File: config.mk
export PLATFORM = ihp-sg13g2
export DESIGN_NAME = ecc_133_scrub_ctrl
export DESIGN_NICKNAME = d
export VERILOG_FILES = /design/src/rtl/ecc_133_scrub_ctrl_pkg.sv /design/src/rtl/ecc_133_scrub_ctrl_fault_detc.sv /design/src/rtl/ecc_133_scrub_ctrl.sv
export SDC_FILE = /design/constraint.sdc
export NUM_CORES = 1
export LEC_CHECK = 0
export BUFFER_PORTS_ARGS = -buffer_cell sg13g2_buf_4
export CORE_UTILIZATION = 50
export DETAILED_ROUTE_END_ITERATION = 10
export GPL_ROUTABILITY_DRIVEN = 0
export PLACE_DENSITY = 0.83
export RECOVER_POWER = 50
export SLEW_MARGIN = 10
export SYNTH_ARGS = -nofsm -noshare
export SYNTH_HDL_FRONTEND = slang
export SYNTH_HIERARCHICAL = 1
export SYNTH_SLANG_ARGS = --single-unit
File: constraint.sdc
create_clock -name clk -period 7.9 [get_ports clk]
set_input_delay 1.185 -clock clk [delete_from_list [all_inputs] [get_ports clk]]
set_output_delay 1.185 -clock clk [all_outputs]
set_load 0.01 [all_outputs]
File: src/rtl/ecc_133_scrub_ctrl_pkg.sv
// Shared definitions for the 133b+9b ECC scrubber: code geometry, FSM
// state encoding and the SECDED syndrome / correction helpers.
package ecc_133_scrub_ctrl_pkg;

  localparam int ECC_DW   = 133;
  localparam int ECC_PW   = 9;
  // Highest Hamming codeword position (data + 8 check bits, 1-based).
  localparam int ECC_NPOS = ECC_DW + ECC_PW - 1;

  typedef enum logic [2:0] {
    SC_IDLE  = 3'd0,
    SC_WAIT  = 3'd1,
    SC_READ  = 3'd2,
    SC_CHECK = 3'd3,
    SC_WB    = 3'd4
  } scrub_state_e;

  // Returns {overall_parity_error, hamming_syndrome}. Check bit j sits at
  // codeword position 2**j; data bits fill the remaining positions from 3
  // upward. parity[8] is even parity over the whole word.
  function automatic logic [ECC_PW-1:0] ecc_syndrome(input logic [ECC_DW-1:0] data,
                                                     input logic [ECC_PW-1:0] parity);
    logic [ECC_PW-2:0] syn;
    int d;
    syn = parity[ECC_PW-2:0];
    d   = 0;
    for (int p = 3; p <= ECC_NPOS; p++) begin
      if ((p & (p - 1)) != 0) begin
        if (data[d[7:0]]) syn ^= (ECC_PW-1)'(p);
        d++;
      end
    end
    return {(^data) ^ (^parity), syn};
  endfunction

  // Flip the data bit whose codeword position equals the syndrome; a
  // syndrome pointing at a check bit leaves the data untouched.
  function automatic logic [ECC_DW-1:0] ecc_correct(input logic [ECC_DW-1:0] data,
                                                    input logic [ECC_PW-2:0] syn);
    logic [ECC_DW-1:0] c;
    int d;
    c = data;
    d = 0;
    for (int p = 3; p <= ECC_NPOS; p++) begin
      if ((p & (p - 1)) != 0) begin
        if (syn == (ECC_PW-1)'(p)) c[d[7:0]] = ~c[d[7:0]];
        d++;
      end
    end
    return c;
  endfunction

endpackage

File: src/rtl/ecc_133_scrub_ctrl_fault_detc.sv
// Dual-redundant SECDED checker. Two independent syndrome copies are
// compared; any divergence is reported as a checker fault.
module ecc_133_fault_detc
  import ecc_133_scrub_ctrl_pkg::*;
(
  input  logic [ECC_DW-1:0] data,
  input  logic [ECC_PW-1:0] parity,
  input  logic              fault_detc_en,
  input  logic              bypass,
  output logic              sbit_err,
  output logic              dbit_err,
  output logic              ecc_fault,
  output logic [ECC_DW-1:0] corr_data
);

  logic [ECC_PW-1:0] chk_a;
  logic [ECC_PW-1:0] chk_b;
  logic [ECC_PW-2:0] syn;
  logic              ovr;

  // Two copies of the same syndrome tree; they must stay physically separate.
  assign chk_a = ecc_syndrome(data, parity);
  assign chk_b = ecc_syndrome(data, parity);
  assign {ovr, syn} = chk_a;

  // Odd overall parity with an in-range syndrome is correctable; anything
  // else with a nonzero syndrome is uncorrectable.
  assign sbit_err  = !bypass && ovr && (syn <= (ECC_PW-1)'(ECC_NPOS));
  assign dbit_err  = !bypass && ((!ovr && syn != '0) || (ovr && syn > (ECC_PW-1)'(ECC_NPOS)));
  assign ecc_fault = !bypass && fault_detc_en && (chk_a != chk_b);
  assign corr_data = ecc_correct(data, syn);

endmodule

File: src/rtl/ecc_133_scrub_ctrl.sv
// Background scrubber for the ECC-protected FIFO RAM: walks every entry,
// writes back corrected data on single-bit errors, counts events, and
// always yields the RAM port to functional traffic.
module ecc_133_scrub_ctrl
  import ecc_133_scrub_ctrl_pkg::*;
#(
  parameter int DATA_WIDTH   = ECC_DW,
  parameter int PARITY_WIDTH = ECC_PW,
  parameter int ADDR_WIDTH   = 6,
  parameter int DEPTH        = 64,
  parameter int CNT_WIDTH    = 8,
  parameter int IVL_WIDTH    = 16
) (
  input  logic                    clk,
  input  logic                    rst_n,
  input  logic                    scrub_en,
  input  logic [IVL_WIDTH-1:0]    scrub_interval,
  input  logic                    ecc_fault_detc_en,
  input  logic                    cnt_clr,
  input  logic                    func_req,
  input  logic                    func_wr_en,
  input  logic [ADDR_WIDTH-1:0]   func_wr_addr,
  output logic                    mem_rd_en,
  output logic [ADDR_WIDTH-1:0]   mem_rd_addr,
  input  logic [DATA_WIDTH-1:0]   mem_rd_data,
  input  logic [PARITY_WIDTH-1:0] mem_rd_parity,
  output logic                    mem_wr_en,
  output logic [ADDR_WIDTH-1:0]   mem_wr_addr,
  output logic [DATA_WIDTH-1:0]   mem_wr_data,
  output logic                    err_vld,
  output logic [ADDR_WIDTH-1:0]   err_addr,
  output logic [CNT_WIDTH-1:0]    sbit_cnt,
  output logic [CNT_WIDTH-1:0]    dbit_cnt,
  output logic [CNT_WIDTH-1:0]    fault_cnt,
  output logic                    dbit_irq,
  output logic                    pass_done
);

  localparam logic [2:0] IDLE  = SC_IDLE;
  localparam logic [2:0] WAIT  = SC_WAIT;
  localparam logic [2:0] READ  = SC_READ;
  localparam logic [2:0] CHECK = SC_CHECK;
  localparam logic [2:0] WB    = SC_WB;

  logic [2:0]            state;
  logic [ADDR_WIDTH-1:0] addr;
  logic [IVL_WIDTH-1:0]  ivl_cnt;
  logic [DATA_WIDTH-1:0] wb_data;
  logic                  sbit_err, dbit_err, ecc_fault;
  logic [DATA_WIDTH-1:0] corr_data;
  logic                  race, last, adv;
  logic                  log_fault, log_dbit, log_sbit;

  ecc_133_fault_detc u_fault_detc (
    .data          (mem_rd_data),
    .parity        (mem_rd_parity),
    .fault_detc_en (ecc_fault_detc_en),
    .bypass        (1'b0),
    .sbit_err      (sbit_err),
    .dbit_err      (dbit_err),
    .ecc_fault     (ecc_fault),
    .corr_data     (corr_data)
  );

  // A functional write to the entry being scrubbed makes our copy stale.
  assign race        = func_wr_en && (func_wr_addr == addr);
  assign last        = (addr == ADDR_WIDTH'(DEPTH - 1));
  assign mem_rd_en   = (state == READ) && scrub_en && !func_req;
  assign mem_rd_addr = addr;
  assign mem_wr_en   = (state == WB) && !func_req && !race;
  assign mem_wr_addr = addr;
  assign mem_wr_data = wb_data;

  assign log_fault = (state == CHECK) && ecc_fault;
  assign log_dbit  = (state == CHECK) && !ecc_fault && dbit_err;
  assign log_sbit  = (state == CHECK) && !ecc_fault && !dbit_err && sbit_err;

  // Current entry is finished this cycle: move to the next address.
  always_comb begin
    adv = 1'b0;
    case (state)
      CHECK:   adv = !log_sbit || race;
      WB:      adv = !func_req || race;
      default: adv = 1'b0;
    endcase
  end

  // Scrub FSM, address walk and interval timer.
  always_ff @(posedge clk or negedge rst_n) begin
    if (!rst_n) begin
      state     <= IDLE;
      addr      <= '0;
      ivl_cnt   <= '0;
      wb_data   <= '0;
      pass_done <= 1'b0;
    end else begin
      pass_done <= 1'b0;
      if (adv) begin
        addr      <= last ? '0 : addr + 1'b1;
        pass_done <= last;
        ivl_cnt   <= scrub_interval;
        state     <= scrub_en ? WAIT : IDLE;
      end else begin
        case (state)
          IDLE: if (scrub_en) begin
            ivl_cnt <= scrub_interval;
            state   <= WAIT;
          end
          WAIT: begin
            if (!scrub_en)           state   <= IDLE;
            else if (ivl_cnt == '0)  state   <= READ;
            else                     ivl_cnt <= ivl_cnt - 1'b1;
          end
          READ: begin
            if (!scrub_en)      state <= IDLE;
            else if (!func_req) state <= CHECK;
          end
          CHECK: begin
            wb_data <= corr_data;
            state   <= WB;
          end
          WB:      state <= WB;
          default: state <= IDLE;
        endcase
      end
    end
  end

  // Event log and saturating counters; a clear beats a same-cycle increment.
  always_ff @(posedge clk or negedge rst_n) begin
    if (!rst_n) begin
      err_vld   <= 1'b0;
      err_addr  <= '0;
      sbit_cnt  <= '0;
      dbit_cnt  <= '0;
      fault_cnt <= '0;
      dbit_irq  <= 1'b0;
    end else begin
      err_vld <= log_fault || log_dbit || log_sbit;
      if (log_fault || log_dbit || log_sbit) err_addr <= addr;
      if (cnt_clr) begin
        sbit_cnt  <= '0;
        dbit_cnt  <= '0;
        fault_cnt <= '0;
        dbit_irq  <= 1'b0;
      end else begin
        if (log_sbit  && sbit_cnt  != '1) sbit_cnt  <= sbit_cnt  + 1'b1;
        if (log_dbit  && dbit_cnt  != '1) dbit_cnt  <= dbit_cnt  + 1'b1;
        if (log_fault && fault_cnt != '1) fault_cnt <= fault_cnt + 1'b1;
        if (log_fault || log_dbit)        dbit_irq  <= 1'b1;
      end
    end
  end

endmodule

File: ihp-sg13g2_excerpts/config.mk
# Some lines of ihp-sg13g2/config.mk
# A value set with ?= is a default, which the design's own settings replace.
export DONT_USE_CELLS += \
sg13g2_lgcp_1 \
sg13g2_sighold \
sg13g2_slgcp_1 \
sg13g2_dfrbp_2
export CORE_MARGIN ?= 17.5
export PLACE_DENSITY ?= 0.65
export MIN_ROUTING_LAYER    ?= Metal2
export MAX_ROUTING_LAYER    ?= Metal5
File: ihp-sg13g2_excerpts/tech.lef
# Some lines of ihp-sg13g2/lef/sg13g2_tech.lef
LAYER Metal1
  TYPE ROUTING ;
  DIRECTION HORIZONTAL ;
  PITCH 0.42 ;
  WIDTH 0.16 ;
END Metal1
LAYER Metal2
  TYPE ROUTING ;
  DIRECTION VERTICAL ;
  PITCH 0.48 ;
  WIDTH 0.20 ;
END Metal2
LAYER Metal3
  TYPE ROUTING ;
  DIRECTION HORIZONTAL ;
  PITCH 0.42 ;
  WIDTH 0.20 ;
END Metal3
LAYER Metal4
  TYPE ROUTING ;
  DIRECTION VERTICAL ;
  PITCH 0.48 ;
  WIDTH 0.20 ;
END Metal4
LAYER Metal5
  TYPE ROUTING ;
  DIRECTION HORIZONTAL ;
  PITCH 0.42 ;
  WIDTH 0.20 ;
END Metal5
# Some lines of ihp-sg13g2/lef/sg13g2_stdcell.lef
SITE CoreSite
  CLASS CORE ;
  SIZE 0.48 BY 3.78 ;
END CoreSite
File: ihp-sg13g2_excerpts/setRC.tcl
# Some lines of ihp-sg13g2/setRC.tcl
# kohm/um and pF/um, for estimates until the routed wires are extracted.
set_layer_rc -layer Metal2 -resistance 2.53519E-03 -capacitance 1.69121E-04
set_layer_rc -layer Metal3 -resistance 1.54329E-03 -capacitance 1.82832E-04
set_layer_rc -layer Metal4 -resistance 6.31424E-04 -capacitance 1.66454E-04
set_layer_rc -layer Metal5 -resistance 6.84051E-04 -capacitance 8.57431E-05
set_wire_rc -signal -resistance 2.07259E-03 -capacitance 1.73072E-04
set_wire_rc -clock -resistance 2.48603E-03 -capacitance 1.44812E-04
File: ihp-sg13g2_excerpts/cells.lib
/* Excerpt of the cell library that the flow read, with its values unchanged. It holds, for a
   selection of cell families, the type with the most total area after synthesis of run 1. Some
   cells of the worst setup path after synthesis of run 1 are included. Some of that path's arcs
   have their delay table, with only the index points near the path's slews and loads. Where several
   tables fit an arc's edges, the slowest sets its delay; tables that set no delay on this path are
   left out. Other cells, attributes and tables are omitted. */
/* ihp-sg13g2/lib/sg13g2_stdcell_typ_1p20V_25C.lib */
library (sg13g2_stdcell_typ_1p20V_25C) {
  delay_model : table_lookup;
  capacitive_load_unit (1,pf);
  leakage_power_unit : "1pW";
  time_unit : "1ns";
  voltage_unit : "1V";
  input_threshold_pct_fall : 50;
  input_threshold_pct_rise : 50;
  nom_temperature : 25;
  nom_voltage : 1.2;
  output_threshold_pct_fall : 50;
  output_threshold_pct_rise : 50;
  slew_lower_threshold_pct_fall : 20;
  slew_lower_threshold_pct_rise : 20;
  slew_upper_threshold_pct_fall : 80;
  slew_upper_threshold_pct_rise : 80;
  operating_conditions (sg13g2_stdcell_typ_1p20V_25C) {
    process : 1;
    temperature : 25;
    voltage : 1.2;
  }
  lu_table_template (TIMING_DELAY_7x7ds1) {
    variable_1 : input_net_transition;
    variable_2 : total_output_net_capacitance;
  }
  cell (sg13g2_dfrbpq_1) {
    area : 48.9888;
    cell_leakage_power : 510.516;
    pin (Q) {
      direction : "output";
      function : "IQ";
      max_capacitance : 0.3;
    }
    pin (CLK) {
      direction : "input";
      capacitance : 0.00276968;
      rise_capacitance : 0.00296935;
      fall_capacitance : 0.00253673;
    }
    pin (D) {
      direction : "input";
      capacitance : 0.00141962;
      rise_capacitance : 0.00140953;
      fall_capacitance : 0.00142972;
    }
    pin (RESET_B) {
      direction : "input";
      capacitance : 0.00508666;
      rise_capacitance : 0.00509659;
      fall_capacitance : 0.00507838;
    }
    ff (IQ,IQN) {
      clear : "RESET_B'";
      clocked_on : "CLK";
      next_state : "D";
    }
  }
  cell (sg13g2_mux2_1) {
    area : 18.144;
    cell_leakage_power : 246.339;
    pin (X) {
      direction : "output";
      function : "(!S*A0)+(S*A1)";
      max_capacitance : 0.3;
      timing () {
        related_pin : "A1";
        timing_sense : positive_unate;
        timing_type : combinational;
        cell_fall (TIMING_DELAY_7x7ds1) {
          index_1 ("0.0186, 0.0966");
          index_2 ("0.001, 0.0234");
          values ( \
            "0.0969935, 0.171768", \
            "0.128675, 0.204437" \
          );
        }
      }
    }
    pin (A0) {
      direction : "input";
      capacitance : 0.00278055;
      rise_capacitance : 0.00282301;
      fall_capacitance : 0.00273808;
    }
    pin (A1) {
      direction : "input";
      capacitance : 0.00288461;
      rise_capacitance : 0.0029269;
      fall_capacitance : 0.00284232;
    }
    pin (S) {
      direction : "input";
      capacitance : 0.00505031;
      rise_capacitance : 0.00509659;
      fall_capacitance : 0.00500403;
    }
  }
  cell (sg13g2_nand2_1) {
    area : 7.2576;
    cell_leakage_power : 81.2456;
    pin (Y) {
      direction : "output";
      function : "!(A*B)";
      max_capacitance : 0.3;
    }
    pin (A) {
      direction : "input";
      capacitance : 0.00288593;
      rise_capacitance : 0.00292764;
      fall_capacitance : 0.00284422;
    }
    pin (B) {
      direction : "input";
      capacitance : 0.00297812;
      rise_capacitance : 0.00309603;
      fall_capacitance : 0.0028602;
    }
  }
  cell (sg13g2_nor2_1) {
    area : 7.2576;
    cell_leakage_power : 82.9235;
    pin (Y) {
      direction : "output";
      function : "!(A+B)";
      max_capacitance : 0.3;
    }
    pin (A) {
      direction : "input";
      capacitance : 0.00304068;
      rise_capacitance : 0.00301218;
      fall_capacitance : 0.00306918;
    }
    pin (B) {
      direction : "input";
      capacitance : 0.00291906;
      rise_capacitance : 0.00299277;
      fall_capacitance : 0.00284534;
    }
  }
  cell (sg13g2_nor3_2) {
    area : 16.3296;
    pin (Y) {
      direction : "output";
      function : "!(A+B+C)";
      max_capacitance : 0.6;
      timing () {
        related_pin : "C";
        timing_sense : negative_unate;
        timing_type : combinational;
        cell_rise (TIMING_DELAY_7x7ds1) {
          index_1 ("0.174, 0.3294");
          index_2 ("0.001, 0.0468, 0.078");
          values ( \
            "0.0837911, 0.313448, 0.451341", \
            "0.103388, 0.372808, 0.514885" \
          );
        }
      }
    }
    pin (A) {
      direction : "input";
      capacitance : 0.00575969;
      rise_capacitance : 0.00569391;
      fall_capacitance : 0.00582547;
    }
    pin (B) {
      direction : "input";
      capacitance : 0.0057518;
      rise_capacitance : 0.00575015;
      fall_capacitance : 0.00575344;
    }
    pin (C) {
      direction : "input";
      capacitance : 0.00557185;
      rise_capacitance : 0.00574315;
      fall_capacitance : 0.00540054;
    }
  }
  cell (sg13g2_or2_1) {
    area : 9.072;
    pin (X) {
      direction : "output";
      function : "(A+B)";
      max_capacitance : 0.3;
      timing () {
        related_pin : "B";
        timing_sense : positive_unate;
        timing_type : combinational;
        cell_fall (TIMING_DELAY_7x7ds1) {
          index_1 ("0.0186, 0.0966, 0.174");
          index_2 ("0.001, 0.0234");
          values ( \
            "0.0860163, 0.150795", \
            "0.117977, 0.183621", \
            "0.140645, 0.207804" \
          );
        }
      }
    }
    pin (A) {
      direction : "input";
      capacitance : 0.00246875;
      rise_capacitance : 0.0024593;
      fall_capacitance : 0.00247819;
    }
    pin (B) {
      direction : "input";
      capacitance : 0.00229712;
      rise_capacitance : 0.00234896;
      fall_capacitance : 0.00224527;
    }
  }
  cell (sg13g2_xnor2_1) {
    area : 14.5152;
    cell_leakage_power : 194.767;
    pin (Y) {
      direction : "output";
      function : "!(A^B)";
      max_capacitance : 0.3;
      timing () {
        related_pin : "B";
        timing_sense : positive_unate;
        timing_type : combinational;
        when : "A";
        cell_rise (TIMING_DELAY_7x7ds1) {
          index_1 ("0.0186, 0.0966, 0.174, 0.3294");
          index_2 ("0.001, 0.0234, 0.039");
          values ( \
            "0.0680719, 0.134896, 0.177704", \
            "0.100331, 0.168662, 0.211868", \
            "0.121679, 0.190904, 0.234317", \
            "0.151833, 0.223555, 0.266759" \
          );
        }
      }
      timing () {
        related_pin : "B";
        timing_sense : non_unate;
        timing_type : combinational;
        cell_rise (TIMING_DELAY_7x7ds1) {
          index_1 ("0.0186, 0.0966, 0.174");
          index_2 ("0.001, 0.0234, 0.039");
          values ( \
            "0.04714, 0.18021, 0.270233", \
            "0.0754391, 0.216223, 0.306536", \
            "0.0931871, 0.250497, 0.341779" \
          );
        }
      }
    }
    pin (A) {
      direction : "input";
      capacitance : 0.00562179;
      rise_capacitance : 0.00565498;
      fall_capacitance : 0.0055886;
    }
    pin (B) {
      direction : "input";
      capacitance : 0.00508831;
      rise_capacitance : 0.00510961;
      fall_capacitance : 0.00506701;
    }
  }
}
* Cells and area after synthesis of run 1, for the excerpt's cell types
** Cells by type
- dfrbpq_1 :: count 191, total area 9356.9 um^2
- xnor2_1 :: count 349, total area 5065.8 um^2
- mux2_1 :: count 143, total area 2594.6 um^2
- nor2_1 :: count 110, total area 798.3 um^2
- nand2_1 :: count 94, total area 682.2 um^2
- nor3_2 :: count 4, total area 65.3 um^2
- or2_1 :: count 2, total area 18.1 um^2
- other types (29) :: count 371, total area 4267.2 um^2
- all cells :: count 1264, total area 22848.5 um^2

* Worst setup path after synthesis of run 1, arc by arc
Ideal clock, no wire load.
** Launch
- Path kind :: input-to-reg
- Arrival at the input port :: 1.1850 ns
** Arcs
- xnor2_1 :: arc A->Y, transitions rise->rise, slew at the input 0.0000 ns, output load 0.0056 pF, cell delay 0.0796 ns, arrival at the output 1.2646 ns
- xnor2_1 :: arc A->Y, transitions rise->rise, slew at the input 0.0752 ns, output load 0.0108 pF, cell delay 0.1334 ns, arrival at the output 1.3980 ns
- xnor2_1 :: arc B->Y, transitions rise->rise, slew at the input 0.1234 ns, output load 0.0051 pF, cell delay 0.1203 ns, arrival at the output 1.5183 ns
- xnor2_1 :: arc B->Y, transitions rise->rise, slew at the input 0.0881 ns, output load 0.0115 pF, cell delay 0.1378 ns, arrival at the output 1.6561 ns
- xnor2_1 :: arc A->Y, transitions rise->rise, slew at the input 0.1308 ns, output load 0.0108 pF, cell delay 0.1511 ns, arrival at the output 1.8072 ns
- xnor2_1 :: arc A->Y, transitions rise->rise, slew at the input 0.1258 ns, output load 0.0113 pF, cell delay 0.1531 ns, arrival at the output 1.9603 ns
- xnor2_1 :: arc A->Y, transitions rise->fall, slew at the input 0.1294 ns, output load 0.0224 pF, cell delay 0.1894 ns, arrival at the output 2.1497 ns
- nor4_2 :: arc C->Y, transitions fall->rise, slew at the input 0.1535 ns, output load 0.0234 pF, cell delay 0.2656 ns, arrival at the output 2.4154 ns
- nand3_1 :: arc A->Y, transitions rise->fall, slew at the input 0.2624 ns, output load 0.0028 pF, cell delay 0.1138 ns, arrival at the output 2.5292 ns
- mux2_1 :: arc A1->X, transitions fall->fall, slew at the input 0.0883 ns, output load 0.0022 pF, cell delay 0.1295 ns, arrival at the output 2.6587 ns
- nor2b_1 :: arc B_N->Y, transitions fall->fall, slew at the input 0.0346 ns, output load 0.0079 pF, cell delay 0.0825 ns, arrival at the output 2.7412 ns
- or2_1 :: arc B->X, transitions fall->fall, slew at the input 0.0386 ns, output load 0.0108 pF, cell delay 0.1225 ns, arrival at the output 2.8637 ns
- nor4_2 :: arc D->Y, transitions fall->rise, slew at the input 0.0505 ns, output load 0.0158 pF, cell delay 0.1623 ns, arrival at the output 3.0260 ns
- nand4_1 :: arc D->Y, transitions rise->fall, slew at the input 0.1938 ns, output load 0.0133 pF, cell delay 0.2336 ns, arrival at the output 3.2596 ns
- nor3_2 :: arc C->Y, transitions fall->rise, slew at the input 0.1865 ns, output load 0.0051 pF, cell delay 0.1063 ns, arrival at the output 3.3659 ns
- xnor2_1 :: arc B->Y, transitions rise->rise, slew at the input 0.0937 ns, output load 0.0030 pF, cell delay 0.1052 ns, arrival at the output 3.4710 ns
- nor2_1 :: arc B->Y, transitions rise->fall, slew at the input 0.0671 ns, output load 0.0014 pF, cell delay 0.0364 ns, arrival at the output 3.5075 ns
** End of the path
- Arrival time :: 3.5075 ns
- Required time :: 7.7762 ns
- Slack :: 4.2688 ns

==> flow_summary_export.csv, run 1 <==
group,metric,value,unit
die,fp.coreArea,45100,sq um
synth,ys.flop_type,"dfrbpq_1",
worst_setup_path,crit_fanout,8,
power_and_ir_drop,power_density,153,nW/um^2
global_routing,grt-ovfl-total,0,
cts,htree_levels,5,
cts,cts.reportedPaths.clkPinSlew,0.03,ns
synth,ys_warn_count,4,
synth,avgSynthCellArea,18.1,sq um
layout,layout-drive-gt1-share,0.168,
job,maxCapViolCount,0,
sta,drv_slew,0,
sta,tightestPinTransition,0.521,ns
placed_design,place_hpwl,51300,um
power_and_ir_drop,peakVddDrop,10.4,mV
cts,cts_tree,"done",
cts,cts_repair_resize_count,0,
status,violations,"max-fanout violations",
layout,antenna_cells,0,
status,status,"complete, but fails checks",
detailed_routing,postRouteAntennaNets,0,
detailed_routing,post_drt_wl_per_cell,36.6,um
synth,syn_area,22800,sq um
cts,cts-root-buf,"buf_8",
die,dieArea,61900,sq um
worst_setup_path,r2r_cells,8,
cts,cts.sinks,191,
worst_setup_path,cp_slowest_stage_delay,0.49,ns
synth,synth.distinct_cells,36,
detailed_routing,first_pass_iters,5,
power_and_ir_drop,p_total,4.39,mW
worst_setup_path,cpMostUsedCell,"xnor2_1",
synth,ys_ff_latch,191,
worst_setup_path,cp.required,8.15,ns
global_routing,grt_pass1_wl,86700,um
worst_setup_path,cp-end-kind,"flip-flop",
global_routing,grt_pass1_vias,10480,
detailed_routing,wl_metal2,31500,um
hold_path,min_path_cells,2,
sta,setup_viol,0,
die,start_util,0.506,
global_routing,grt_antenna_before_repair,0,
die,rows,56,
die,die_h,249,um
worst_setup_path,worst-path-buf-inv,5,
layout,nFillCells,2207,
worst_setup_path,reg2reg_from,"mem_rd_addr[1]",
cts,clock_latency,0.38,ns
worst_setup_path,cp-start-kind,"input pin",
sta,fanout_violations,1,
hold_path,hold_class,"flip-flop to flip-flop",
cts,cts.path.max_buffers,3,
worst_setup_path,crit_slowest_cell,"nor4_2",
detailed_routing,wl_metal3,27700,um
layout,layout.nets,1861,
power_and_ir_drop,p_leak,1240,nW
detailed_routing,routed_via_density,6.17,
layout,area_delta_synth_final,25.4,%
sta,final.setup_skew,0.00887,ns
worst_setup_path,path_cells,"buf_4 -> xor2_1 -> xnor2_1 -> xnor2_1 -> xnor2_1 -> xnor2_1 -> xnor2_1 -> xnor2_1 -> nor4_2 -> nand3_1 -> mux2_1 -> nor2b_1 -> or2_1 -> nor3_2 -> o21ai_1 -> buf_1 -> buf_1 -> buf_1 -> buf_1 -> mux2_1",
global_routing,grt.total_usage,0.128,
hold_path,whs_endpoint,"dbit_irq",
sta,finalCriticalPeriod,4.87,ns
sta,max-slew-margin-rel,0.792,
cts,cts_buffers,49,
sta,fmax,0.205,GHz
detailed_routing,drt-initial-drc-count,702,
sta,tns,0,ns
sta,rsz0062_at_grt,"no",
die,io_pins,351,
detailed_routing,metal4WireLength,2520,um
detailed_routing,drcViolationCount,0,
detailed_routing,routed_wl,61800,um
worst_setup_path,reg2reg_to,"mem_wr_data[102]",
sta,timing_hold_violations_final,0,
worst_setup_path,cp_top_family,"XOR/XNOR gates",
placed_design,port_buffers,349,
synth,postSynthCellCount,1264,
die,tap_cells,0,
detailed_routing,vias,10415,
sta,period_share,0.616,
cts,hold_buffers,0,
worst_setup_path,arrival,5.12,ns
worst_setup_path,r2r_setup_slack,5.53,ns
die,die-width,249,um
worst_setup_path,crit_type,"input pin to flip-flop",
global_routing,grt_max_degree,17,
synth,yosysSeqAreaShare,0.410,
cts,cts_setup_buffers,0,
hold_path,hold_start,"dbit_irq",
-- worst min-delay path, delay by kind of cell, from the launching register on --
kind | cells | cell delay (ns)
flops | 1 | 0.17
simple gates | 2 | 0.09
-- layout make-up --
class,instances,area [sq um],area share
sequential,191,9360,0.327
timing repair buffer,425,4960,0.173
clock buffer,49,1500,0.0525
tie,3,21.8,0.000760
clock inverter,1,5.44,0.000190
multi-input combinational,997,12700,0.442
inverter,23,125,0.00437
-- state kept, by name (all words and copies together) (netlist names) --
signal,flops
sbit_cnt,8
pass_done,1
dbit_cnt,8
fault_cnt,8
mem_rd_addr,6
ivl_cnt,16
err_addr,6
dbit_irq,1
mem_wr_data,133
err_vld,1
state,3
-- where the power goes --
| part | total, mW | internal (mW) | switching (mW) |
|---|---|---|---|
| registers | 1.44 | 1.41 | 0.0374 |
| clock network | 0.914 | 0.602 | 0.312 |
| logic | 2.03 | 0.624 | 1.41 |
| total | 4.39 | 2.63 | 1.76 |
-- per-layer routing --
layer	up-vias	GRT usage	share of wire
Metal1	5121	-	-
Metal2	4941	0.312	0.51
Metal3	346	0.205	0.45
Metal4	7	0.00647	0.041
Metal5	-	0	0.0015
-- kinds of logic after synthesis --
kind of cell | Yosys count | share of synthesized area
AOI/OAI and AO/OA | 70 | 0.0294
xor gates and xnor gates | 451 | 0.287
buffers and inverters | 74 | 0.0352
DFF | 191 | 0.410
muxes | 143 | 0.114
other | 2 | 0.000635
and+or+nand+nor | 333 | 0.125
-- metrics by stage --
stage / hold WS, ns / setup slack [ns] / util / cells / instance area, sq um
2_1_floorplan: 0.273 / 4.27 / - / 1265 / 22900
3_3_place_gp: 0.293 / 2.76 / 0.616 / 1639 / 27800
3_5_place_dp: 0.305 / 2.68 / 0.616 / 1639 / 27800
4_1_cts: 0.314 / 3.07 / 0.650 / 1689 / 29300
5_1_grt: 0.322 / 2.77 / 0.635 / 1689 / 28700
6_report: 0.303 / 3.03 / 0.635 / 1689 / 28700
-- synthesized netlist by cell type, types with 5 or more instances --
| cell type | count | area share |
|---|---|---|
| nor3_1 | 14 | 0.0056 |
| nand3b_1 | 6 | 0.0033 |
| a21oi_1 | 25 | 0.0099 |
| a22oi_1 | 7 | 0.0033 |
| nor2_2 | 9 | 0.0043 |
| inv_1 | 23 | 0.0055 |
| xor2_1 | 102 | 0.065 |
| dfrbpq_1 | 191 | 0.41 |
| buf_8 | 12 | 0.012 |
| nand2_2 | 13 | 0.0062 |
| and4_1 | 6 | 0.0038 |
| nor2_1 | 110 | 0.035 |
| and2_1 | 17 | 0.0067 |
| xnor2_1 | 349 | 0.22 |
| nand2b_1 | 6 | 0.0024 |
| buf_1 | 16 | 0.0051 |
| nand2_1 | 94 | 0.030 |
| o21ai_1 | 33 | 0.013 |
| nor2b_1 | 5 | 0.0020 |
| buf_4 | 13 | 0.0083 |
| nand4_1 | 8 | 0.0038 |
| mux2_1 | 143 | 0.11 |
| buf_2 | 10 | 0.0040 |
| nand3_1 | 23 | 0.0091 |
-- how the worst max path moves through the flow --
stage                                start               end  depth (start not counted)
after floorplan           mem_rd_data[113]       sbit_cnt[5]                         17
after global placement    mem_rd_data[113]  mem_wr_data[119]                         20
after detailed placement   mem_rd_data[81]  mem_wr_data[102]                         20
after CTS                  mem_rd_data[81]   mem_wr_data[23]                         20
after global routing       mem_rd_data[81]   mem_wr_data[34]                         20
final                      mem_rd_data[81]   mem_wr_data[37]                         20
-- cell usage in the layout, fill, tap and decap left out, types with 24 or more instances in the layout --
cell,netlist,layout
dlygate4sd2_1,0,56
dfrbpq_1,191,191
xor2_1,102,102
nor2_1,110,110
inv_1,23,24
o21ai_1,33,33
buf_8,12,33
nand2_1,94,94
xnor2_1,349,349
mux2_1,143,143
buf_1,16,166
a21oi_1,25,25
buf_4,13,203
(Power assumes the default switching activity.)
==> run 2: changes to the inputs <==
clock period = 5 ns   (was 7.9 ns; I/O delays follow)
==> run 2 against run 1 <==
Net effect: the run still ends with max-fanout violations unresolved; power increased by 58%; clock skew decreased by 0.0019 ns; count of clock-buffer cells in the layout unchanged; non-clock buffer count increased by 6; first-iteration DRC count increased by 4.3%; core utilization increased by 0.27 points; global-route usage increased by 0.12 points; register-to-register slack got worse by 2.7 ns; worst hold slack got worse by 0.0012 ns; setup slack got worse by 2.1 ns; clock power increased by 58%; final area increased by 0.43%.
==> flow_summary_export.csv, run 2 (synthesis results as in run 1) <==
group,metric,value,unit
detailed_routing,routed_via_density,6.11,
detailed_routing,metal4WireLength,2810,um
die,die-width,249,um
worst_setup_path,worst-path-buf-inv,4,
sta,finalCriticalPeriod,4.03,ns
detailed_routing,wl_metal2,31000,um
global_routing,grt.total_usage,0.129,
die,die_h,249,um
power_and_ir_drop,swShare,0.400,
global_routing,grt_pass1_vias,10712,
layout,antenna_cells,0,
worst_setup_path,reg2reg_from,"mem_rd_addr[1]",
worst_setup_path,crit_type,"input pin to flip-flop",
worst_setup_path,r2r_setup_slack,2.80,ns
power_and_ir_drop,power_density,241,nW/um^2
sta,hold_ws,0.302,ns
die,start_util,0.506,
worst_setup_path,critical_path_depth,17,
power_and_ir_drop,power_frac_seq,0.329,
detailed_routing,vias,10351,
die,tap_cells,0,
worst_setup_path,crit_slowest_cell,"o21ai_1",
worst_setup_path,path_cells,"buf_4 -> xnor2_1 -> xnor2_1 -> xnor2_1 -> xnor2_1 -> xnor2_1 -> xnor2_1 -> xnor2_1 -> nor3_1 -> a21oi_1 -> nor3_1 -> inv_1 -> nor3_2 -> o21ai_1 -> buf_2 -> buf_1 -> mux2_1",
sta,fanout_violations,1,
placed_design,port_buffers,349,
layout,nFillCells,2194,
global_routing,grt-ovfl-total,0,
layout,layout_common_cells,"349 x xnor2_1, 210 x buf_4, 191 x dfrbpq_1",
power_and_ir_drop,p_leak,1240,nW
worst_setup_path,cp-start-kind,"input pin",
global_routing,grt_max_degree,17,
layout,fin_area,28800,sq um
worst_setup_path,cpMostUsedCell,"xnor2_1",
global_routing,grt_antenna_before_repair,0,
placed_design,place_hpwl,51700,um
layout,layout-drive-gt1-share,0.179,
cts,htree_levels,5,
sta,setup_viol,0,
worst_setup_path,cp.required,5.25,ns
placed_design,dpl_cell_area,27900,sq um
status,status,"complete, but fails checks",
sta,tns,0,ns
die,rows,56,
sta,fmax,0.248,GHz
die,dieArea,61900,sq um
layout,layout.nets,1867,
worst_setup_path,crit_fanout,8,
cts,cts-root-buf,"buf_8",
placed_design,dp.cells,1645,
cts,cts.reportedPaths.clkPinSlew,0.03,ns
worst_setup_path,reg2reg_to,"mem_wr_data[63]",
cts,cts.sinks,191,
sta,tightestPinTransition,0.834,ns
worst_setup_path,arrival,4.28,ns
cts,cts_repair_resize_count,0,
die,io_pins,351,
global_routing,grt_pass1_wl,88000,um
detailed_routing,wl_metal3,28000,um
job,maxCapViolCount,0,
cts,cts_setup_buffers,0,
layout,final_common_cell,"xnor2_1",
sta,rsz0062_at_grt,"no",
worst_setup_path,cp_top_family,"XOR/XNOR gates",
detailed_routing,routed_wl,61800,um
worst_setup_path,endpoint,"mem_wr_data[81]",
cts,clock_latency,0.37,ns
cts,cts_buffers,49,
die,fp.coreArea,45100,sq um
detailed_routing,first_pass_iters,5,
power_and_ir_drop,netSwitchingPower,2.78,mW
detailed_routing,postRouteAntennaNets,0,
layout,largest_reg_flops,133,
status,violations,"max-fanout violations",
detailed_routing,post_drt_wl_per_cell,36.5,um
sta,final.setup_skew,0.00696,ns
cts,cts.path.max_buffers,3,
sta,drv_slew,0,
worst_setup_path,crit_start,"mem_rd_data[113]",
worst_setup_path,cp_slowest_stage_delay,0.47,ns
cts,cts_tree,"done",
worst_setup_path,cp-end-kind,"flip-flop",
hold_path,hold_class,"flip-flop to flip-flop",
power_and_ir_drop,pwr-share-clk,0.208,
layout,layout.cells.non_filler,1695,
sta,period_share,0.807,
layout,area_delta_synth_final,25.9,%
sta,max-slew-margin-rel,0.668,
worst_setup_path,r2r_cells,6,
power_and_ir_drop,p_int,4.16,mW
sta,timing_hold_violations_final,0,
cts,hold_buffers,0,
power_and_ir_drop,peakVddDrop,9.08,mV
detailed_routing,drt-initial-drc-count,732,
power_and_ir_drop,comb_power_share,0.463,
detailed_routing,drcViolationCount,0,
-- run 2: cell count changes in the layout (fill, tap and decap cells not counted), sizes merged --
cell / previous run / this run
buf: 418 / 423
dlygate4sd2: 56 / 57
-- run 2: routing by layer --
layer / vias up / part of all wire / track usage
Metal5: - / 0.000049 / 0
Metal1: 5137 / - / -
Metal2: 4878 / 0.50 / 0.313
Metal4: 2 / 0.045 / 0.00850
Metal3: 334 / 0.45 / 0.207
-- run 2: stage by stage --
| step | power, mW | worst slack (ns) | util |
|---|---|---|---|
| finish | 6.94 | 0.967 | 0.638 |
| detailed placement | 5.48 | 0.627 | 0.618 |
| floorplan | 4.38 | 1.80 | - |
| global placement | 5.40 | 0.758 | 0.618 |
| CTS | 6.92 | 1.03 | 0.652 |
| global route | 7.24 | 0.738 | 0.638 |
-- run 2: cell type report --
cell class | instances | area [sq um] | area share
clock buffers | 49 | 1500 | 0.0523
clock inverters | 1 | 5.44 | 0.000189
inverters | 23 | 125 | 0.00435
multi-input cells | 997 | 12700 | 0.440
flip-flops and latches | 191 | 9360 | 0.325
tie cells | 3 | 21.8 | 0.000757
repair buffers | 431 | 5090 | 0.177
-- run 2: worst min-delay path by stage --
stage,start,endpoint,slack (ns),depth (start not counted)
2_1_floorplan,ivl_cnt[8],ivl_cnt[8],0.27,2
3_3_place_gp,ivl_cnt[8],ivl_cnt[8],0.29,2
3_5_place_dp,dbit_irq,dbit_irq,0.30,2
4_1_cts,dbit_irq,dbit_irq,0.31,2
5_1_grt,ivl_cnt[14],ivl_cnt[14],0.32,2
6_report,dbit_irq,dbit_irq,0.30,2
-- run 2: worst reg2reg max path, stage by stage (launching register included) --
cell and delay (ns):
dfrbpq_1 0.28, xnor2_1 0.16, nand4_1 0.23, o21ai_1 0.71, buf_4 0.34, buf_2 0.18, mux2_1 0.19
-- run 2: power by group through the flow --
stage                     logic (mW)  clock network [mW]  registers [mW]
after floorplan                 2.08                   0            2.30
after global placement          3.10                   0            2.30
after detailed placement        3.17                   0            2.30
after CTS                       3.19                1.45            2.28
after global routing            3.43                1.52            2.29
final                           3.22                1.44            2.28
